[src/rtl/utopia1_atm_rx.sv]
// UTOPIA level-1 ATM cell receiver.
// Reassembles 53-byte cells from a soc/data/en byte stream into NNI header
// fields plus a 48-byte payload, checks the HEC (CRC-8 + coset), and offers
// the cell downstream with an rxreq/rxack handshake. A single-cell holding
// buffer back-pressures the transmitter through clav.
//
// Ports:
//   clk, rst        clock, synchronous active-high reset
//   soc, data, en   start of cell, cell byte, byte-valid strobe (inputs)
//   clav            cell space available (registered)
//   rxreq, rxack    cell-held request / consumer acknowledge
//   nni_VPI/VCI/CLP/PT/HEC, nni_Payload   received cell fields
//   hec_err         HEC mismatch for the held cell
//   cell_drop       pulse: partial cell discarded by an early soc
//   overrun         pulse: soc&en arrived while a cell is held
module utopia1_atm_rx #(
  parameter bit         CHECK_HEC = 1'b1,
  parameter logic [7:0] HEC_COSET = 8'h55
) (
  input  logic         clk,
  input  logic         rst,
  input  logic         soc,
  input  logic [7:0]   data,
  input  logic         en,
  output logic         clav,
  output logic         rxreq,
  input  logic         rxack,
  output logic [11:0]  nni_VPI,
  output logic [15:0]  nni_VCI,
  output logic         nni_CLP,
  output logic [2:0]   nni_PT,
  output logic [7:0]   nni_HEC,
  output logic [383:0] nni_Payload,
  output logic         hec_err,
  output logic         cell_drop,
  output logic         overrun
);

  localparam int unsigned IDX_W    = 6;
  localparam int unsigned LAST_IDX = 52;
  localparam int unsigned HEC_IDX  = 4;
  localparam int unsigned PAY_IDX  = 5;

  typedef enum logic [1:0] {IDLE, RECV, HOLD} state_t;

  state_t           state, next_state;
  logic [IDX_W-1:0] idx;
  logic [7:0]       crc;
  logic             start_c, take_c, drop_c, over_c;
  logic [IDX_W-1:0] pay_sel_c;

  // CRC-8 (x^8+x^2+x+1) advanced by one byte, MSB first
  function automatic logic [7:0] crc8_byte(input logic [7:0] c_in, input logic [7:0] d);
    logic [7:0] c;
    c = c_in ^ d;
    for (int i = 0; i < 8; i++) begin
      c = c[7] ? ({c[6:0], 1'b0} ^ 8'h07) : {c[6:0], 1'b0};
    end
    return c;
  endfunction

  // State register
  always_ff @(posedge clk) begin
    if (rst) state <= IDLE;
    else     state <= next_state;
  end

  // Next-state and byte-acceptance decode
  always_comb begin
    next_state = state;
    start_c    = 1'b0;
    take_c     = 1'b0;
    drop_c     = 1'b0;
    over_c     = 1'b0;
    case (state)
      IDLE: begin
        if (en && soc) begin
          start_c    = 1'b1;
          next_state = RECV;
        end
      end
      RECV: begin
        if (en) begin
          if (soc) begin
            // early start of cell restarts reception with this byte as byte 0
            start_c = 1'b1;
            drop_c  = 1'b1;
          end else begin
            take_c = 1'b1;
            if (idx == IDX_W'(LAST_IDX)) next_state = HOLD;
          end
        end
      end
      HOLD: begin
        if (en && soc) over_c = 1'b1;
        if (rxack)     next_state = IDLE;
      end
      default: next_state = IDLE;
    endcase
  end

  assign pay_sel_c = idx - IDX_W'(PAY_IDX);

  // Handshake and status outputs
  always_ff @(posedge clk) begin
    if (rst) begin
      clav      <= 1'b0;
      rxreq     <= 1'b0;
      cell_drop <= 1'b0;
      overrun   <= 1'b0;
    end else begin
      clav      <= (next_state != HOLD);
      rxreq     <= (next_state == HOLD);
      cell_drop <= drop_c;
      overrun   <= over_c;
    end
  end

  // Byte counter, running CRC and field capture
  always_ff @(posedge clk) begin
    if (rst) begin
      idx         <= '0;
      crc         <= '0;
      nni_VPI     <= '0;
      nni_VCI     <= '0;
      nni_CLP     <= 1'b0;
      nni_PT      <= '0;
      nni_HEC     <= '0;
      nni_Payload <= '0;
      hec_err     <= 1'b0;
    end else if (start_c) begin
      idx           <= IDX_W'(1);
      nni_VPI[11:4] <= data;
      crc           <= crc8_byte(8'h00, data);
    end else if (take_c) begin
      idx <= (idx == IDX_W'(LAST_IDX)) ? '0 : idx + IDX_W'(1);
      case (idx)
        IDX_W'(1): begin
          nni_VPI[3:0]   <= data[7:4];
          nni_VCI[15:12] <= data[3:0];
          crc            <= crc8_byte(crc, data);
        end
        IDX_W'(2): begin
          nni_VCI[11:4] <= data;
          crc           <= crc8_byte(crc, data);
        end
        IDX_W'(3): begin
          nni_VCI[3:0] <= data[7:4];
          nni_CLP      <= data[3];
          nni_PT       <= data[2:0];
          crc          <= crc8_byte(crc, data);
        end
        IDX_W'(HEC_IDX): begin
          nni_HEC <= data;
          hec_err <= CHECK_HEC && ((crc ^ HEC_COSET) != data);
        end
        default: begin
          if (idx >= IDX_W'(PAY_IDX)) nni_Payload[{pay_sel_c, 3'b000} +: 8] <= data;
        end
      endcase
    end
  end

endmodule

[config.mk]
export PLATFORM = asap7
export DESIGN_NAME = utopia1_atm_rx
export DESIGN_NICKNAME = d
export VERILOG_FILES = /design/src/rtl/utopia1_atm_rx.sv
export SDC_FILE = /design/constraint.sdc
export NUM_CORES = 1
export LEC_CHECK = 0
export BUFFER_PORTS_ARGS = -buffer_cell BUFx2_ASAP7_75t_R
export CAP_MARGIN = 20
export CORE_AREA = 1 1 33 33.2
export CORNER = TC
export CTS_BUF_LIST = BUFx8_ASAP7_75t_R BUFx16f_ASAP7_75t_R
export DETAILED_ROUTE_END_ITERATION = 7
export DIE_AREA = 0 0 34 34.2
export HOLD_SLACK_MARGIN = 15.0
export SETUP_SLACK_MARGIN = 15.0
export SLEW_MARGIN = 20
export SYNTH_ARGS = -nofsm -noshare
export SYNTH_HDL_FRONTEND = slang
export SYNTH_SLANG_ARGS = --single-unit
[constraint.sdc]
# times in ps, capacitances in fF
create_clock -name clk -period 460 [get_ports clk]
set_input_delay 46 -clock clk [delete_from_list [all_inputs] [get_ports clk]]
set_output_delay 46 -clock clk [all_outputs]
set_load 0.5 [all_outputs]
=== After elaboration in Yosys (flattened, before gate mapping) ===
Index checks and enable logic that the tools add are counted.

* Register bits after elaboration: 445
* Bits of input ports: 13
* Output and inout port bits: 429
* Logic and storage cells: 107

* $add $sub $neg: 3
* $lt $le $gt $ge: 1
* Equal/unequal tests: 10
* Shifts and indexed selects: 2
* Muxes and demuxes: 36
* Bitwise operators: 22
* Reductions and logical operators: 15

{| class="wikitable"
|+ Operators by type and width
! operator !! count
|-
| bitwise mux 384 bit || 1
|-
| variable shift 8 x 11 -> 384 bit, first input constant || 1
|-
| indexed part select 8 x 11 -> 384 bit || 1
|-
| two-way mux 3 bit || 16
|-
| NOT 3 bit || 16
|-
| two-way mux 8 bit || 3
|-
| equality test 6 x 2 -> 1 bit, second input constant || 2
|-
| AND reduction 3 bit || 4
|-
| negation 9 -> 11 bit || 1
|-
| two-way mux 2 bit || 5
|-
| two-way mux 1 bit || 8
|-
| inequality test 8 bit || 1
|-
| XOR 8 bit || 1
|-
| adder 6 x 1 -> 6 bit, second input constant || 1
|-
| equality test 6 x 1 -> 1 bit, second input constant || 1
|-
| equality test 6 x 3 -> 1 bit, second input constant || 1
|-
| equality test 6 bit, second input constant || 1
|-
| >= comparator 6 x 3 -> 1 bit, second input constant || 1
|-
| two-way mux 6 bit || 1
|-
| one-hot mux 2 bit (3 select lines) || 1
|-
| OR reduction 2 bit || 3
|-
| subtractor 6 x 3 -> 6 bit, second input constant || 1
|-
| equality test 2 bit, second input constant || 2
|-
| NOT 1 bit || 4
|-
| other kinds (11) || 12
|}

=== Depth between registers and ports, before layout ===
Gate-level depths: netlist of run 1.

* Depth after elaboration: 20
* Mapped depth: 9
* Gate-level depth less buffers: 5

=== Worst setup path before layout of run 1 ===
OpenSTA, ideal clock, no wires.

* Path kind: register to register
* Start point: register idx[2]
* End point: register nni_Payload[338]
* Library setup time: 21.5 ps
* Arrival time: 320.3 ps
* Required time: 438.5 ps
* Path slack: 118.2 ps
* Stages on the path, launching flop included: 8
* Buffers on the path: 2
* Period minus slack after synthesis: 341.8 ps
* Path through: DFFHQNx1 > BUFx6f > BUFx12f > OR4x1 > OR5x1 > OR4x1 > OR5x1 > OAI21x1

* Word-level cells in the longest chain between the ends: 4

{| class="wikitable"
|+ RTL lines
! element !! line !! source
|-
| from (decl) || 47 || <nowiki>logic [IDX_W-1:0] idx;</nowiki>
|-
| from (signal assigned) || 136 || <nowiki>idx <= (idx == IDX_W'(LAST_IDX)) ? '0 : idx + IDX_W'(1);</nowiki>
|-
| subtractor 6 x 3 -> 6 bit (tied with other cells) || 102 || <nowiki>assign pay_sel_c = idx - IDX_W'(PAY_IDX);</nowiki>
|-
| negation 9 -> 11 bit or OR reduction 4 bit (tied branches) || -- ||
|-
| indexed part select 8 x 11 -> 384 bit (tied with other cells) || 158 || <nowiki>if (idx >= IDX_W'(PAY_IDX)) nni_Payload[{pay_sel_c, 3'b000} +: 8] <= data;</nowiki>
|-
| bitwise mux 384 bit or AND reduction 4 bit (tied branches) || -- ||
|-
| to (signal, indexed assignment) || 158 ||
|-
| to (decl) || 33 || <nowiki>output logic [383:0] nni_Payload,</nowiki>
|}

Parallel ways exist; a longest one is shown, timed or not.
A chain may end at the register's enable or synchronous reset.

=== Worst setup path after layout of run 1 ===
* Start point: register idx[3]
* End point: register nni_Payload[54]

The elaborated chain is that of the path after synthesis.

==> results of run 1 <==
[metal layers]
| layer | up-vias | global-route usage, % | wire length (um) |
|---|---|---|---|
| M2 | 13100 | 23.2 | 3960 |
| M3 | 1576 | 19.2 | 4640 |
| M5 | 2 | 2.03 | 337 |
| M1 | 8777 | - | - |
| M6 | 0 | 0 | 0 |
| M7 | - | 0 | 0 |
| M4 | 324 | 2.55 | 925 |
[cell usage in the layout (no fill, tap or decap), types with 7 or more instances in the layout]
cell type	n
AOI211x1	17
AO21x1	219
NOR3x1	53
AND4x1	94
OR4x1	32
OR2x2	38
OR5x1	23
DFFHQNx1	444
AO32x1	14
AND2x2	76
NOR2x1	116
INVx1	453
OA211x2	174
BUFx16f	25
BUFx8	8
BUFx3	43
AOI21x1	15
OAI21x1	41
OA21x2	59
OR3x1	21
AO221x1	7
INVx3	7
AND5x1	31
NAND2x1	125
XNOR2x2	36
BUFx2	453
AND3x1	140
[path summary, 6_finish.rpt]
check,start,endpoint,slack (ps),depth (start not counted)
min reg2reg,nni_Payload[114]$_SDFFE_PP0P_,nni_Payload[114]$_SDFFE_PP0P_,59,1
min,en,state[0]$_SDFF_PP0_,22,4
max reg2reg,idx[3]$_SDFFE_PP0P_,nni_Payload[54]$_SDFFE_PP0P_,40,6
max,idx[3]$_SDFFE_PP0P_,nni_Payload[54]$_SDFFE_PP0P_,40,6
[what timing repair did]
| action | CTS | global route |
|---|---|---|
| endpoints found under the setup margin | 0 | 1 |
| resized for setup | 0 | 1 |
| endpoints found under the hold margin | 56 | 0 |
| hold buffers | 13 | 0 |
[flip-flops by register name (all words and copies together) (netlist names)]
signal       flops
nni_Payload    384
nni_VCI         16
nni_VPI         12
crc              8
nni_HEC          8
idx              6
nni_PT           3
state            2
cell_drop        1
clav             1
hec_err          1
nni_CLP          1
overrun          1
[cell families (layout without fill, tap and decap cells)]
family          count (synthesis)  count (layout)
xor+xnor                       41              41
flops                         444             444
compound gates                547             547
buf+inv                       662            1001
simple gates                  757             757
[cell type report]
| class | instances | area (um2) | area share, % |
|---|---|---|---|
| multi-input cells | 1345 | 139 | 40.3 |
| flip-flops and latches | 444 | 129 | 37.5 |
| repair buffers | 501 | 37.9 | 11.0 |
| inverters | 454 | 20.0 | 5.78 |
| clock buffers | 32 | 9.24 | 2.67 |
| well taps | 296 | 8.63 | 2.50 |
| clock inverters | 14 | 1.15 | 0.333 |
[where the power goes]
part | internal, mW | switching, mW
clock network | 0.434 | 0.423
logic | 0.0440 | 0.0791
registers | 1.15 | 0.00323
total | 1.63 | 0.506
[critical path: cells and delay by family, from the launching register on]
family	cells	cell delay (ps)
flip-flops	1	78
AO/OA/AOI/OAI	1	26
buffers and inverters	2	75
AND/OR/NAND/NOR	3	215
==> key figures, run 1 <==
Detailed routing
  • DRC errors left: 0
  • DR iter-0 viols: roughly 540
  • Vias/cell: a little under 8
  • Vias: about 24000
  • Post-route ant nets: 0
  • Drt pass-1 iters: 6
  • DR WL/cell: around 3.2 um
  • WL final: 9860 um

Logic synthesis
  • Post-synthesis xor/xnor area fraction: 2.16%
  • Register area share after synthesis: between 40% and 50%
  • Area share of and/or/nand/nor cells after synthesis: 24.6%
  • Adder-cell share of the synthesized area: 0%
  • Mean Syn Cell Area: roughly 0.12 um2
  • Synth area leaders: DFFHQNx1, OA211x2, INVx1, AO21x1, BUFx2
  • Mapped Area: 304 um2
  • Largest family of logic cells by synthesized area: simple AND/OR/NAND/NOR gates
  • Unique cell type count in the Yosys netlist: 33
  • Most instantiated cells after synthesis: INVx1, DFFHQNx1, AO21x1, BUFx2, OA211x2
  • Post-synthesis compound-gate area fraction: 19.0%
  • #FFs+latches synth: ~440
  • Post-synth ARST share: 0%
  • Mapped Cells: 2451
  • Top-count cell post-synth: INVx1
  • Yosys top cell area share: a little over two fifths
  • Post-synth top flop: DFFHQNx1
  • Largest area contributor in the netlist: DFFHQNx1
  • Yosys warnings: 1
  • Synthesized Nets: approximately 2500

Final layout
  • Share of layout cells above drive strength 1: between 30% and 40%
  • Layout area overhead: 13.5%
  • ANT cells: 0
  • Post-Layout Cell Count: 3086
  • Fill cell count: 4878
  • Nets: roughly 2800
  • Post-route cell area: 346 um2
  • Fin util: 33.9%

Timing
  • Period utilization: 91.2%
  • RSZ-0062 raised after global routing: false
  • Worst Tran Pin Value: about 280 ps
  • Highest clock rate: 2.38 GHz
  • Final Hold Fails: 0
  • Clk_skew: 10.9 ps
  • Worst relative slew slack: 11.4%
  • Setup TNS: 0 ps
  • Setup-failing EPs final: 0
  • Fin Hold WS: 21.7 ps
  • Final Max Tran Viols: 0
  • Worst setup margin: 40.4 ps
  • Post-route minimum period: 420 ps

Global route
  • Global-route wire length before repair: 13600 um
  • Gr usage total: 9.65%
  • Grt ovf: 0
  • Largest net degree at the start of global routing: 101
  • Number of global-route vias before repair: 20500

Die
  • Initial Util: 29.9%
  • Core Footprint: 0.00102 mm2
  • Die Wd: 34 um
  • Die area: 0.00116 mm2
  • Io pins: around 440
  • # rows: 118
  • Die height: 34.2 um

Clock tree
  • CTS tree: built
  • Setup bufs post-CTS: 0
  • Maximum buffer depth of the clock tree: 3
  • CTS root buffer: BUFx8
  • CTS Sinks: 444
  • Clk Latency, worst-skew pair: between 100 and 150 ps
  • Cts bufs inserted: 26
  • Reg clk slew, reported paths: 18 ps
  • H-tree levels: 1

Placement
  • DP Cell Count: approximately 3000
  • Dpl hpwl: between 7000 and 8000 um
  • Routability cong.: 0.588
  • IO Port Bufs: between 400 and 500
  • Area after DPL: approximately 330 um2
  • Worst slack, placed: 39.1 ps

Pwr
  • Leak: between 300 and 400 nW
  • PwrDens: 6170 mW/mm2
  • VDD IR max: 0.00338 V
  • Design Power: between 2 and 2.5 mW

Worst setup path
  • Critical Path, Cell by Cell: BUFx3 -> INVx2 -> OR3x1 -> AND4x1 -> OR2x2 -> OA211x2
  • Type of origin of the critical path: flop
  • Slowest stage delay, CP: 101 ps
  • Crit path required time: 541 ps
  • Crit path DAT: 500 ps
  • CP endpoint kind: flop
  • Slowest CP cell: AND4x1
  • Crit-path max FO: 15
  • Crit Path Class: flop to flop

Outcome
  • Status: completed

Run
  • Max-cap viol count: 0

Worst hold path
  • Tightest Hold Check Type: primary input to flop
No activity file was read; power rests on OpenSTA's default activity.
==> run 2: changes to the inputs <==
CTS_BUF_LIST = default   (was BUFx8_ASAP7_75t_R BUFx16f_ASAP7_75t_R)
==> key figures, run 2 (synthesized netlist as in run 1, its figures left out) <==
Timing
  • Post-route minimum period: 420 ps (+0.625 ps)
  • Clk_skew: 10.5 ps (-0.384 ps)
  • Worst Tran Pin Value: 271 ps (-13.0 ps)
  • Final Max Tran Viols: 0 (unchanged)
  • Worst relative slew slack: 15.5% (+4.1 points)
  • Period utilization: 91.4% (+0.14 points)
  • Final Hold Fails: 0 (unchanged)
  • Setup TNS: 0 ps (unchanged)
  • RSZ-0062 raised after global routing: false
  • Setup-failing EPs final: 0 (unchanged)
  • Highest clock rate: 2.38 GHz (-0.15%)

Pwr
  • VDD IR max: 0.00349 V (+3.1%)
  • PwrDens: 6260 mW/mm2 (+1.4%)
  • Leak: 353 nW (+0.27%)

Die
  • # rows: 118 (unchanged)
  • Die height: 34.2 um (unchanged)
  • Die area: 0.00116 mm2 (unchanged)
  • Die Wd: 34 um (unchanged)
  • Core Footprint: 0.00102 mm2 (unchanged)
  • Initial Util: 29.9% (unchanged)
  • Io pins: 442 (unchanged)

Placement
  • IO Port Bufs: 441 (unchanged)
  • Dpl hpwl: 7200 um (unchanged)
  • Routability cong.: 0.588 (unchanged)

Worst hold path
  • Tightest Hold Check Type: primary input to flop

Worst setup path
  • Slowest stage delay, CP: 101 ps (about the same)
  • CP endpoint kind: flop
  • Crit-path max FO: 15 (unchanged)
  • Type of origin of the critical path: flop
  • Crit-path leading delay family: simple AND/OR/NAND/NOR gates
  • Crit Path Class: flop to flop
  • Crit path required time: 541 ps (about the same)
  • Critical Path, Cell by Cell: BUFx3 -> INVx2 -> OR3x1 -> AND4x1 -> OR2x2 -> OA211x2
  • Slowest CP cell: AND4x1
  • Crit path buf inv count: 2 (unchanged)
  • Crit path DAT: 502 ps (about the same)

Detailed routing
  • Vias: 23800 (-0.063%)
  • Post-route ant nets: 0 (unchanged)
  • DRC errors left: 0 (unchanged)
  • DR iter-0 viols: 589 (+9.5%)
  • Vias/cell: 7.71 (about the same)
  • Drt pass-1 iters: 4 (-2)
  • DR WL/cell: 3.19 um (about the same)
  • WL final: 9860 um (about the same)

Clock tree
  • CTS tree: built
  • CTS Sinks: 444 (unchanged)
  • Reg clk slew, reported paths: 18 ps (about the same)
  • Cts bufs inserted: 26 (unchanged)
  • Clk Latency, worst-skew pair: 101 ps (about the same)
  • Maximum buffer depth of the clock tree: 3 (unchanged)
  • CTS root buffer: BUFx8
  • H-tree levels: 1 (unchanged)

Final layout
  • Most flops, register: nni_Payload
  • Largest register FFs: 384 (unchanged)
  • Commonest non-fill, non-tap cell in the layout: BUFx2
  • Share of layout cells above drive strength 1: 33.9% (+0.11 points)
  • Fill cell count: 4872 (-0.12%)
  • ANT cells: 0 (unchanged)
  • Biggest regs: nni_Payload x384, nni_VCI x16, nni_VPI x12
  • Fin util: 34.0% (+0.054 points)
  • Layout area overhead: 13.7%
  • Most frequent cells in the layout: BUFx2, INVx1, DFFHQNx1
  • Nets: 2785 (unchanged)

Global route
  • Global-route wire length before repair: 13600 um (about the same)
  • Gr usage total: 9.65% (about the same)
  • Number of global-route vias before repair: 20500 (-0.063%)
  • M4 Usage GRT: 2.55% (-0.0033 points)
  • Gr busiest metal: M2
  • Grt ovf: 0 (unchanged)
  • M2 Resource Use GR: 23.2% (about the same)
  • Largest net degree at the start of global routing: 101 (unchanged)
  • M3 usage: 19.2% (about the same)

Run
  • Max-cap viol count: 0 (unchanged)

Outcome
  • Status: completed
run 2: cell types whose count changed in the layout (fill, tap and decap cells not counted), sizes merged:
cell,change
BUF,+7
INV,-7
run 2: path summary, 6_finish.rpt:
path	startpoint	to	slack [ps]	cells past startpoint
worst max-delay path	idx[3]$_SDFFE_PP0P_	nni_Payload[54]$_SDFFE_PP0P_	40	6
worst min register to register	nni_Payload[114]$_SDFFE_PP0P_	nni_Payload[114]$_SDFFE_PP0P_	59	1
worst max register to register	idx[3]$_SDFFE_PP0P_	nni_Payload[54]$_SDFFE_PP0P_	40	6
worst min-delay path	en	state[0]$_SDFF_PP0_	20	4
run 2: per-stage QoR:
| step | hold slack, ps | power, mW | instances | worst slack, ps | area (um2) |
|---|---|---|---|---|---|
| floorplan | 56.6 | 1.29 | 2451 | 118 | 304 |
| global placement | 58.7 | 1.31 | 3026 | 44.2 | 334 |
| detailed placement | 58.9 | 1.31 | 3026 | 39.1 | 334 |
| CTS | 16.4 | 2.17 | 3085 | 35.6 | 346 |
| global route | 17.0 | 2.21 | 3086 | 23.8 | 346 |
| finish | 20.3 | 2.16 | 3086 | 39.7 | 346 |
run 2: metal layers:
metal	part of all wire (%)	wire, um	vias to the layer above
M1	-	-	8777
M6	0	0	0
M2	40	3970	13100
M4	9.2	909	312
M7	0	0	-
M5	3.4	332	2
M3	47	4640	1565
run 2: repair_timing:
item / in CTS / in global routing
hold endpoints to repair: 56 / 0
endpoints found under the setup margin: 0 / 2
setup buffers: 0 / 0
resized for setup: 0 / 1
hold buffers: 13 / 0
run 2: layout make-up:
type	instances	area, um2	area share [%]
clock buffer	39	10.2	2.94
clock inverter	7	0.787	0.227
inverter	454	20.0	5.77
multi-input combinational	1345	139	40.2
sequential	444	129	37.4
tap	296	8.63	2.49
timing repair buffer	501	37.9	10.9
run 2: worst register-to-register path: stages, from the launching register on:
cell	delay [ps]
DFFHQNx1	78
BUFx3	44
INVx2	32
OR3x1	76
AND4x1	103
OR2x2	43
OA211x2	26
run 2: power breakdown:
group	internal, mW	switching [mW]	total [mW]	leakage, nW
Sequential	1.15	0.00323	1.15	97.2
Combinational	0.0440	0.0790	0.123	240
Clock	0.467	0.424	0.891	16.3
Total	1.66	0.506	2.16	353
